[config.mk]
export PLATFORM = ihp-sg13g2
export DESIGN_NAME = agn_msaw_seq
export DESIGN_NICKNAME = d
export VERILOG_FILES = /design/src/rtl/agn_msaw_seq.sv
export SDC_FILE = /design/constraint.sdc
export NUM_CORES = 1
export LEC_CHECK = 0
export BUFFER_PORTS_ARGS = -buffer_cell sg13g2_buf_2
export CORE_MARGIN = 17
export CORE_UTILIZATION = 64
export DETAILED_ROUTE_END_ITERATION = 6
export PLACE_DENSITY = 0.88
export SLEW_MARGIN = 0
export SYNTH_ARGS = -nofsm -noshare
export SYNTH_HDL_FRONTEND = slang
export SYNTH_SLANG_ARGS = --single-unit
[constraint.sdc]
create_clock -name clk -period 2.5 [get_ports clk]
set_input_delay 0.125 -clock clk [delete_from_list [all_inputs] [get_ports clk]]
set_output_delay 0.125 -clock clk [all_outputs]
set_load 0.03 [all_outputs]
[src/rtl/agn_msaw_seq.sv]
// Step sequencer for the modulated-sawtooth generator: drives ce and M from a step table.
// AGN_SEQ_LOOP_EN: repeat the table until stop instead of a single pass ending in DONE.
module agn_msaw_seq #(
    parameter int NSTEP  = 8,
    parameter int CE_DIV = 10,
    parameter int PER_W  = 8,
    localparam int SW = $clog2(NSTEP),
    localparam int DW = (CE_DIV > 1) ? $clog2(CE_DIV) : 1
) (
    input  logic             clk,
    input  logic             rst_n,
    input  logic             wr_valid,
    output logic             wr_ready,
    input  logic [SW-1:0]    wr_addr,
    input  logic [7:0]       wr_data,
    input  logic             start,
    input  logic             stop,
    input  logic [PER_W-1:0] n_per,
    input  logic [SW-1:0]    n_step,
    input  logic             co_msaw,
    output logic             ce,
    output logic [7:0]       M,
    output logic             busy,
    output logic             done,
    output logic [SW-1:0]    step_idx
);

    typedef enum logic [1:0] {
        S_IDLE,
        S_SYNC,
        S_RUN,
        S_DONE
    } state_t;

    state_t state, state_n;

    logic [7:0]       tbl [NSTEP];
    logic [DW-1:0]    div_q, div_n;
    logic [PER_W-1:0] per_q, per_n;
    logic [PER_W-1:0] np_q, np_n;
    logic [SW-1:0]    ns_q, ns_n;
    logic [SW-1:0]    step_n, step_nx;
    logic [7:0]       m_n;
    logic             ce_n, act, act_n, ev;

    assign wr_ready = (state == S_IDLE);
    assign act      = (state == S_SYNC) || (state == S_RUN);
    assign act_n    = (state_n == S_SYNC) || (state_n == S_RUN);
    assign ev       = ce && co_msaw;
    assign step_nx  = step_idx + SW'(1);

    always_comb begin
        state_n = state;
        m_n     = M;
        step_n  = step_idx;
        per_n   = per_q;
        np_n    = np_q;
        ns_n    = ns_q;
        unique case (state)
            S_IDLE: begin
                if (start) begin
                    state_n = S_SYNC;
                    np_n    = (n_per == '0) ? PER_W'(1) : n_per;
                    ns_n    = n_step;
                    m_n     = '0;
                    step_n  = '0;
                    per_n   = '0;
                end
            end
            S_SYNC: begin
                if (stop) begin
                    state_n = S_IDLE;
                    m_n     = '0;
                    step_n  = '0;
                end else if (ev) begin
                    state_n = S_RUN;
                    m_n     = tbl[0];
                    step_n  = '0;
                    per_n   = '0;
                end
            end
            S_RUN: begin
                if (stop) begin
                    state_n = S_IDLE;
                    m_n     = '0;
                    step_n  = '0;
                end else if (ev) begin
                    if (per_q == np_q - PER_W'(1)) begin
                        per_n = '0;
                        if (step_idx == ns_q) begin
`ifdef AGN_SEQ_LOOP_EN
                            step_n = '0;
                            m_n    = tbl[0];
`else
                            state_n = S_DONE;
                            m_n     = '0;
`endif
                        end else begin
                            step_n = step_nx;
                            m_n    = tbl[step_nx];
                        end
                    end else begin
                        per_n = per_q + PER_W'(1);
                    end
                end
            end
            S_DONE: begin
                state_n = S_IDLE;
                m_n     = '0;
            end
        endcase
    end

    // divider only runs while staying active; any entry into SYNC restarts it
    always_comb begin
        div_n = '0;
        if (act && act_n)
            div_n = (div_q == DW'(CE_DIV - 1)) ? '0 : div_q + DW'(1);
        ce_n = act_n && (div_n == DW'(CE_DIV - 1));
    end

    always_ff @(posedge clk or negedge rst_n) begin
        if (!rst_n) begin
            state    <= S_IDLE;
            div_q    <= '0;
            per_q    <= '0;
            np_q     <= '0;
            ns_q     <= '0;
            ce       <= 1'b0;
            M        <= '0;
            busy     <= 1'b0;
            done     <= 1'b0;
            step_idx <= '0;
        end else begin
            state    <= state_n;
            div_q    <= div_n;
            per_q    <= per_n;
            np_q     <= np_n;
            ns_q     <= ns_n;
            ce       <= ce_n;
            M        <= m_n;
            busy     <= (state_n != S_IDLE);
            done     <= (state_n == S_DONE);
            step_idx <= step_n;
        end
    end

    always_ff @(posedge clk or negedge rst_n) begin
        if (!rst_n) begin
            for (int i = 0; i < NSTEP; i++)
                tbl[i] <= '0;
        end else if (wr_valid && wr_ready) begin
            tbl[wr_addr] <= wr_data;
        end
    end

endmodule

## Word level (Yosys, flattened, before mapping)

Index checks and enable logic that the tools add are counted.

| cells by class | value |
|---|---|
| add/sub/neg operators | 4 |
| $lt $le $gt $ge | 3 |
| eq/ne operators | 19 |
| multiplexer cells | 39 |
| bitwise gates (word level) | 2 |
| reduce and logical (&&, ||, !) cells | 15 |

Operators with widths:

| operator | count |
|---|---|
| 8-bit two-way mux | 16 |
| 64-bit bitwise mux | 1 |
| 8-bit case mux with 4 select lines | 1 |
| 8-bit binary-select mux with 3-bit select | 1 |
| 8-bit demux with 3-bit select | 1 |
| 8-bit case mux with 3 select lines | 1 |
| 3-bit two-way mux | 7 |
| 2-bit two-way mux | 7 |
| 6-bit AND reduction | 2 |
| 3-bit inequality test (second input constant) | 3 |
| 3-bit case mux with 3 select lines | 1 |
| 8-bit by 1-bit adder with 8-bit output (second input constant) | 1 |
| 2-bit == test (second input constant) | 4 |
| 4-bit == test (second input constant) | 2 |
| 8-bit == test | 1 |
| 4-bit >= comparator (second input constant) | 2 |
| 8-bit logical NOT | 1 |
| 4-bit two-way mux | 2 |
| 2-bit inequality test (second input constant) | 4 |
| 3-bit inverter with 4-bit output | 2 |
| 2-bit case mux with 4 select lines | 1 |
| 8-bit by 1-bit subtractor with 8-bit output (second input constant) | 1 |
| 1-bit logical AND | 5 |
| 4-bit by 1-bit adder with 4-bit output (second input constant) | 1 |
| other kinds (12) | 14 |

| storage, ports and cells | value |
|---|---|
| register bits after elaboration | 103 |
| bits of input ports | 28 |
| output and inout bits | 15 |
| word-level logic and storage cells | 100 |

## Longest topological paths before layout

Gate-level depths: netlist of run 1.

| logic depth | value |
|---|---|
| depth in word-level cells | 12 |
| depth in mapped cells | 9 |
| depth with buffers taken out | 6 |

## Worst setup path after synthesis of run 1

No wires, ideal clock.

| path | value |
|---|---|
| path type | register -> register |
| start | reg np_q[2] |
| end | reg M[0] |
| data arrival time | 1.155 ns |
| required time | 2.378 ns |
| slack | 1.223 ns |
| stages on the path, launching flop included | 8 |
| path buffers | 1 |
| clock period less this slack | 1.277 ns |
| cell sequence | dfrbpq_1 nor4_2 nand3_1 mux2_2 nor3_1 a21o_2 buf_8 mux2_1 |

| on the way | value |
|---|---|
| cells in the longest elaborated chain, start to end | 4 |

Ends and longest elaborated chain:

| item | line | text |
|---|---|---|
| start, declared | 40 | `logic [PER_W-1:0] np_q, np_n;` |
| start signal, assigned | 138 | `np_q <= np_n;` |
| 8-bit by 1-bit subtractor with 8-bit output | 88 | `if (per_q == np_q - PER_W'(1)) begin` |
| 8-bit == test | 88 |  |
| 3-bit by 2-bit inequality test with 1-bit output (no line) | -- |  |
| 4-bit AND reduction (no line) | -- |  |
| end signal, assigned | 141 | `M <= m_n;` |
| end, declared | 22 | `output logic [7:0] M,` |

Every way passes these cells.
A chain may end at the register's enable or synchronous reset.

## Worst setup path in the final report of run 1

| path | value |
|---|---|
| start | reg np_q[1] |
| end | reg M[7] |

The elaborated chain is that of the path after synthesis.

==> metrics.yaml, run 1 <==
grt_max_degree: 17
drive_gt1_share_pct: 13.48
worstRegToRegCells: 7
fanout_violations: 1
gr-total-overflow: 0
worstMarginPinSlew_ns: 0.4986
required_ns: 2.73
r2r_start: "np_q[1]"
die_x_um: 154.4
coreArea_um2: 14060
maxCapViolCount: 0
min_period_over_period_pct: 64.23
clock_latency_ns: 0.34
yosysWarnings: 1
via_per_inst: 7.189
fin_setup_tns_ns: 0
rsz0062_at_grt: "no"
setup-violations-final: 0
ant_nets: 0
cts_buffers: 17
switching_share_pct: 19.42
period_minus_slack_ns: 1.606
wl_per_cell_um: 31.69
startpoint: "np_q[1]"
dp_slack_ns: 0.9294
p_total_mw: 4.492
cts-htree-levels: 4
critical_path.max_stage_delay_ns: 0.24
root_buffer: "buf_4"
status: "finished with violations"
cts_tree: "done"
power.internal_mw: 3.619
synth_seq_cells: 103
antennaDiodeCount: 0
yosysTopAreaCell: "dfrbpq_1"
fin_cells: 512
area_growth_pct: 10.30
clkSlewWorstSetupHoldPaths_ns: 0.04
crit_slowest_cell: "dfrbpq_1"
fmax_mhz: 622.8
cts_setup_buffers: 0
syn-instance-count: 436
finClkSkew_ns: 0.004132
fillers: 544
ys_types: 37
synth_area_um2: 9282
leakagePower_nw: 320.4
yosys.area.top_type_share_pct: 54.36
slew_headroom_pct: 80.12
cts-resized-gates: 0
ioPinCount: 43
hold_violations: 0
cts_sinks: 103
fin_ws_ns: 0.8943
grt_pass1_wl_um: 26140
gp_congestion: 0.4817
die_area_um2: 23850
power.density_nw_per_um2: 438.7
arrival_ns: 1.83
place_hpwl_um: 11740
dp_cells: 474
grt_pass1_vias: 3807
cp-endpoint: "M[7]"
tap_cells: 0
rows: 31
r2r-end: "M[7]"
violations: "fanout limit"
grtUsageTotal_pct: 9.668
p_seq_share_pct: 64.6
hold_path_class: "in -> reg"
port_buffers: 42
remaining_drc_errors: 0
switchingPower_mw: 0.8721
syn-num-nets: 464
routed_wl_um: 16230
finalNetCount: 533
comb_power_share_pct: 15.5
p_clk_share_pct: 20.0
peakVddDrop_uv: 8286
drtIter0Drc: 289
crit_path_start_kind: "flop"
clockBufferDepth: 2
yosysSeqAreaShare_pct: 54.36
vias: 3681
drt_pass1_iterations: 4
crit_type: "reg -> reg"
dieHeight_um: 154.4
avgSynthCellArea_um2: 21.29
min_path_cells: 2
antenna_found_initial: 0
drv_slew: 0
critical_path.max_fanout: 8
r2r_slack_ns: 0.89
critPathCaptureType: "flop"
start_util_pct: 66.01
crit_chain: "nor4_2 > xor2_1 > a221oi_1 > nor3_2 > a21o_2 > buf_1 > mux2_1"
synth.area.top_cells: "dfrbpq_1 (54%), mux2_1 (17%), mux4_1 (4.9%)"
dpl_cell_area_um2: 9602
design_area_um2: 10240
worst max-delay path, delay by kind of cell (launching register included):
| kind | cells | cell delay [ns] |
|---|---|---|
| buffers and inverters | 1 | 0.20 |
| AND/OR/NAND/NOR | 2 | 0.38 |
| multiplexers | 1 | 0.21 |
| AO/OA/AOI/OAI | 2 | 0.32 |
| flip-flops | 1 | 0.24 |
| XOR/XNOR | 1 | 0.15 |
per-layer routing:
layer   vias up  GRT usage [%]  wire length (um)
Metal5        -              0                 0
Metal2     1763          24.54              8170
Metal3      151          14.74              7127
Metal1     1767              -                 -
Metal4        0         0.5928               927
power by group through the flow:
stage | clock network (mW) | registers [mW] | logic, mW
finish | 0.897 | 2.90 | 0.695
global route | 0.965 | 2.93 | 0.754
CTS | 0.904 | 2.90 | 0.689
detailed placement | 0 | 2.92 | 0.668
global placement | 0 | 2.91 | 0.643
floorplan | 0 | 2.87 | 0.523
what timing repair did:
action                                  in CTS  in global routing
endpoints found under the setup margin       0                  0
hold buffers                                12                  0
endpoints found under the hold margin       12                  0
placed cells by master, fill, tap and decap left out, drive strengths merged, types with 2 or more instances in the layout:
cell / n
mux2: 89
xor2: 8
a22oi: 9
nand2: 30
or2: 2
o21ai: 18
buf: 90
a21o: 2
dlygate4sd3: 12
nor2: 20
nor2b: 14
nand3: 9
inv: 21
nand2b: 8
xnor2: 10
a221oi: 3
nor4: 6
dfrbpq: 103
and3: 2
a21oi: 20
and2: 7
nor3: 12
mux4: 12
cells by family (layout without fill, tap and decap cells):
family | count (synthesis) | count (layout) | synth area share, %
multiplexers | 101 | 101 | 22.34
XOR/XNOR | 18 | 18 | 2.815
flip-flops | 103 | 103 | 54.36
AO/OA/AOI/OAI | 52 | 52 | 5.587
AND/OR/NAND/NOR | 115 | 115 | 11.10
buffers and inverters | 47 | 123 | 3.792
stage by stage:
step                      hold slack [ns]  util (%)
after floorplan                    0.2220         -
after global placement             0.3077     68.28
after detailed placement           0.3087     68.28
after CTS                         0.01785     72.81
after global routing             0.007672     72.81
final                             0.03263     72.81
worst min-delay path by stage:
| stage | slack [ns] | to | startpoint |
|---|---|---|---|
| after floorplan | 0.22 | M[0] | rst_n |
| after global placement | 0.31 | tbl[16] | tbl[16] |
| after detailed placement | 0.31 | tbl[16] | tbl[16] |
| after CTS | 0.02 | tbl[47] | wr_data[7] |
| after global routing | 0.008 | tbl[47] | wr_data[7] |
| final | 0.03 | tbl[1] | wr_data[1] |
cell type report:
type                    instances  area [um^2]  share of cell area (%)
flip-flops and latches        103         5046                   49.28
repair buffers                 85        802.0                   7.833
clock inverters                 9        48.99                  0.4785
multi-input cells             286         3885                   37.94
inverters                      12        65.32                  0.6380
clock buffers                  17        391.9                   3.828
synth_stat cells:
master / instances
nand3_1: 9
a21oi_2: 1
inv_1: 12
or2_1: 2
dfrbpq_1: 103
nor3_1: 10
or3_2: 1
nand2_1: 29
buf_1: 25
buf_2: 9
nor3_2: 2
nor4_1: 5
xor2_1: 8
mux2_1: 88
nand2b_1: 7
nand3b_1: 1
a22oi_1: 9
a221oi_1: 3
nor4_2: 1
nor2b_1: 14
nor2_2: 1
mux4_1: 12
xnor2_1: 10
a21o_1: 1
nor2_1: 19
mux2_2: 1
and4_1: 1
nand4_1: 1
o21ai_1: 18
buf_8: 1
nand2_2: 1
and3_1: 2
nand2b_2: 1
a21oi_1: 19
a21o_2: 1
and2_1: 7
or4_1: 1
registers in the layout, summed over array words and instances (netlist names), 2 cells and up:
register	flops
ns_q	3
state	2
step_idx	3
per_q	8
div_q	4
M	8
np_q	8
tbl	64
Power figures use the tool's default switching activity.
==> inputs of run 2 (changes only) <==
Settings changed: CORE_UTILIZATION 64 to 59, PLACE_DENSITY 0.88 to 0.81.
Clock period 2.5 ns to 1.5 ns, I/O delays scaled along.
==> metrics.yaml, run 2 (synthesis gave the netlist of run 1 again) <==
status: "finished with violations"
violations: "fanout limit"
grtUsageTotal_pct: 8.957
dieHeight_um: 159.4
worstMarginPinSlew_ns: 0.3292
hold_slack_ns: 0.05166
slew_headroom_pct: 86.87
p_total_mw: 7.526
critical_path.max_fanout: 6
rsz0062_at_grt: "no"
ioPinCount: 43
vias: 3572
cts_tree: "done"
antennaDiodeCount: 0
die_x_um: 159.4
drtIter0Drc: 223
fin_ws_ns: 0.07933
clockBufferDepth: 2
fmax_mhz: 703.9
min_period_over_period_pct: 94.71
top_register: "tbl"
critPathCaptureType: "flop"
antenna_found_initial: 0
finClkSkew_ns: 0.007381
gr-total-overflow: 0
switching_share_pct: 19.34
wl_metal4_um: 723
remaining_drc_errors: 0
power.internal_mw: 6.070
startpoint: "np_q[3]"
rows: 32
setup-violations-final: 0
multi_input_area_um2: 3890
fillers: 634
mostFrequentLayoutCell: "dfrbpq_1"
crit_type: "reg -> reg"
coreArea_um2: 15100
hold_path_class: "in -> reg"
via_per_inst: 6.554
place_hpwl_um: 11980
fanout_violations: 1
start_util_pct: 61.49
r2r_start: "np_q[3]"
area_growth_pct: 14.52
peakVddDrop_uv: 9973
cts_sinks: 103
routed_wl_um: 16240
required_ns: 1.72
power.density_nw_per_um2: 707.9
wl_per_cell_um: 29.79
die_area_um2: 25420
p_clk_share_pct: 20.0
arrival_ns: 1.65
gp_congestion: 0.4968
drive_gt1_share_pct: 14.13
comb_power_share_pct: 15.7
cts_setup_buffers: 0
period_minus_slack_ns: 1.421
design_area_um2: 10630
ant_nets: 0
finalNetCount: 566
hold_violations: 0
fin_setup_tns_ns: 0
seqCellArea_um2: 5049
clock_latency_ns: 0.34
root_buffer: "buf_4"
drt-metal2-wl_um: 8474
tap_cells: 0
dr_wl_metal3_um: 7041
grt_max_degree: 17
leakagePower_nw: 359.5
crit_path_start_kind: "flop"
grt_pass1_vias: 3792
port_buffers: 42
drt_pass1_iterations: 4
drv_slew: 0
min-delay-start: "stop"
p_seq_share_pct: 64.3
layout_common_cells: "dfrbpq_1 (101), mux2_1 (88), buf_1 (48)"
clkSlewWorstSetupHoldPaths_ns: 0.04
cts_buffers: 17
maxCapViolCount: 0
dpl_cell_area_um2: 9805
grt_pass1_wl_um: 26160
switchingPower_mw: 1.455
largest_reg_flops: 64
dp_slack_ns: 0.06425
cts-htree-levels: 4
## run 2: cell types whose count changed in the layout (fill, tap and decap cells not counted), sizes merged
cell / previous run / this run
dlygate4sd3: 12 / 23
buf: 90 / 112
## run 2: path summary, 6_finish.rpt
path | to | slack, ns | depth (start not counted)
max in group asynchronous | per_q[5] | 0.97 | 3
worst min register to register | tbl[12] | 0.32 | 1
min in group asynchronous | tbl[51] | 0.07 | 2
worst max-delay path | M[4] | 0.08 | 7
worst min-delay path | state[1] | 0.05 | 4
worst max register to register | M[4] | 0.08 | 7
## run 2: worst max-delay path: stages, from the launching register on
cell      delay [ns]
dfrbpq_2        0.20
nor4_2          0.22
nand3_1         0.13
mux2_2          0.19
nor3_1          0.11
a21o_2          0.19
buf_8           0.11
mux2_1          0.15
## run 2: timing repair
| item | 4_1_cts | 5_1_grt |
|---|---|---|
| endpoints found under the hold margin | 78 | 0 |
| hold buffers | 23 | 0 |
| gates resized for setup | 0 | 3 |
| setup endpoints to repair | 0 | 8 |
## run 2: power by group through the flow
stage	clock [mW]	combinational, mW	sequential (mW)
after floorplan	0	0.872	4.78
after global placement	0	1.09	4.84
after detailed placement	0	1.13	4.87
after CTS	1.53	1.18	4.83
after global routing	1.61	1.29	4.89
final	1.51	1.18	4.84
## run 2: per-layer routing
layer	vias to the layer above	track usage (%)	share of wire, %
Metal5	-	0	0
Metal4	0	0.4633	4.5
Metal3	94	13.59	43
Metal2	1632	22.99	52
Metal1	1846	-	-
## run 2: stage by stage
stage	utilization, %	std cells
6_report	70.42	545
5_1_grt	70.42	545
4_1_cts	70.36	545
3_5_place_dp	64.95	496
3_3_place_gp	64.95	496
2_1_floorplan	-	436
## run 2: final cells by class
type / instances / share of cell area (%)
clock inverter: 9 / 0.4608
timing repair buffer: 118 / 11.15
sequential: 103 / 47.50
inverter: 12 / 0.6144
clock buffer: 17 / 3.687
multi-input combinational: 286 / 36.59
==> inputs of run 3 (changes only) <==
Settings changed: ABC_CLOCK_PERIOD_IN_PS set to 1500, HOLD_SLACK_MARGIN set to 0.08.
==> metrics.yaml, run 3 (synthesis gave the netlist of run 1 again) <==
grtUsageTotal_pct: 8.976
cts_setup_buffers: 0
power.density_nw_per_um2: 705.9
cts_tree: "done"
clock_latency_ns: 0.34
clkSlewWorstSetupHoldPaths_ns: 0.04
clockBufferDepth: 2
required_ns: 1.73
ioPinCount: 43
gr-total-overflow: 0
fillers: 631
drv_slew: 0
critical_path.max_fanout: 6
gp_congestion: 0.4968
via_per_inst: 6.573
grt_pass1_wl_um: 26230
rsz0062_at_grt: "no"
root_buffer: "buf_4"
min_period_over_period_pct: 94.53
drt-metal2-wl_um: 8571
r2r_slack_ns: 0.08
remaining_drc_errors: 0
antenna_found_initial: 0
drtIter0Drc: 218
wl_per_cell_um: 29.80
port_buffers: 42
worstMarginPinSlew_ns: 0.3302
layout_common_cells: "dfrbpq_1 (100), mux2_1 (88), buf_1 (48)"
top_register: "tbl"
crit_path_start_kind: "flop"
grt_max_degree: 17
grt_pass1_vias: 3802
cts_sinks: 103
drive_gt1_share_pct: 14.23
arrival_ns: 1.65
hold_violations: 0
crit_type: "reg -> reg"
antennaDiodeCount: 0
hold_slack_ns: 0.1181
rows: 32
vias: 3602
peakVddDrop_uv: 7274
p_total_mw: 7.540
largest_reg_flops: 64
maxCapViolCount: 0
hold_path_class: "in -> reg"
slew_headroom_pct: 86.83
finClkSkew_ns: 0.007833
fin_setup_tns_ns: 0
critPathCaptureType: "flop"
status: "finished with violations"
die_x_um: 159.4
setup-violations-final: 0
drt_pass1_iterations: 5
mostFrequentLayoutCell: "dfrbpq_1"
ant_nets: 0
coreArea_um2: 15100
fanout_violations: 1
tap_cells: 0
die_area_um2: 25420
routed_wl_um: 16330
period_minus_slack_ns: 1.418
cts_buffers: 17
leakagePower_nw: 357.2
wl_metal4_um: 732
dieHeight_um: 159.4
fmax_mhz: 705.2
start_util_pct: 61.49
place_hpwl_um: 11980
finalNetCount: 569
cts-htree-levels: 4
dr_wl_metal3_um: 7023
violations: "fanout limit"
area_growth_pct: 15.07
==> run 3: cell count changes in the layout (fill, tap and decap cells not counted), sizes merged <==
cell / delta
dlygate4sd3: +3
==> run 3: path summary, 6_finish.rpt <==
kind,startpoint,cells past startpoint,to
worst max register to register,np_q[3],7,M[4]
max in group asynchronous,rst_n,4,np_q[6]
worst max-delay path,np_q[3],7,M[4]
min in group asynchronous,rst_n,3,tbl[35]
worst min-delay path,wr_addr[1],3,tbl[9]
worst min register to register,tbl[12],1,tbl[12]
==> run 3: per-layer routing <==
layer | track usage (%) | share of wire (%)
Metal4 | 0.4633 | 4.5
Metal3 | 13.57 | 43
Metal5 | 0 | 0.031
Metal2 | 23.09 | 52
==> run 3: area by class of cell <==
cell class                      count  area, um^2  share of cell area [%]
Timing Repair Buffer              121        1234                   11.55
Multi-Input combinational cell    286        3890                   36.42
Clock buffer                       17       391.9                   3.669
Inverter                           12       65.32                  0.6115
Clock inverter                      9       48.99                  0.4586
Sequential cell                   103        5051                   47.29
==> run 3: repair_timing <==
item	CTS	global route
hold buffers	26	0
endpoints found under the setup margin	0	9
hold endpoints to repair	86	0
gates resized for setup	0	4
==> run 3: stage by stage <==
step,utilization (%),setup WS (ns),cell area [um^2],instances
2_1_floorplan,-,0.2226,9282,436
3_3_place_gp,64.95,0.1117,9805,496
3_5_place_dp,64.95,0.06425,9805,496
4_1_cts,70.69,0.06299,10670,548
5_1_grt,70.76,0.005777,10680,548
6_report,70.76,0.08205,10680,548
==> run 3: worst max-delay path, stage by stage (launching register included) <==
cell	delay, ns
dfrbpq_2	0.20
nor4_2	0.22
nand3_1	0.13
mux2_2	0.19
nor3_1	0.11
a21o_2	0.19
buf_8	0.11
mux2_1	0.15
==> run 3: report_power, final <==
part	internal, mW	switching (mW)	total (mW)
clock network	0.824	0.689	1.51
logic	0.708	0.482	1.19
registers	4.55	0.291	4.84
total	6.08	1.46	7.54
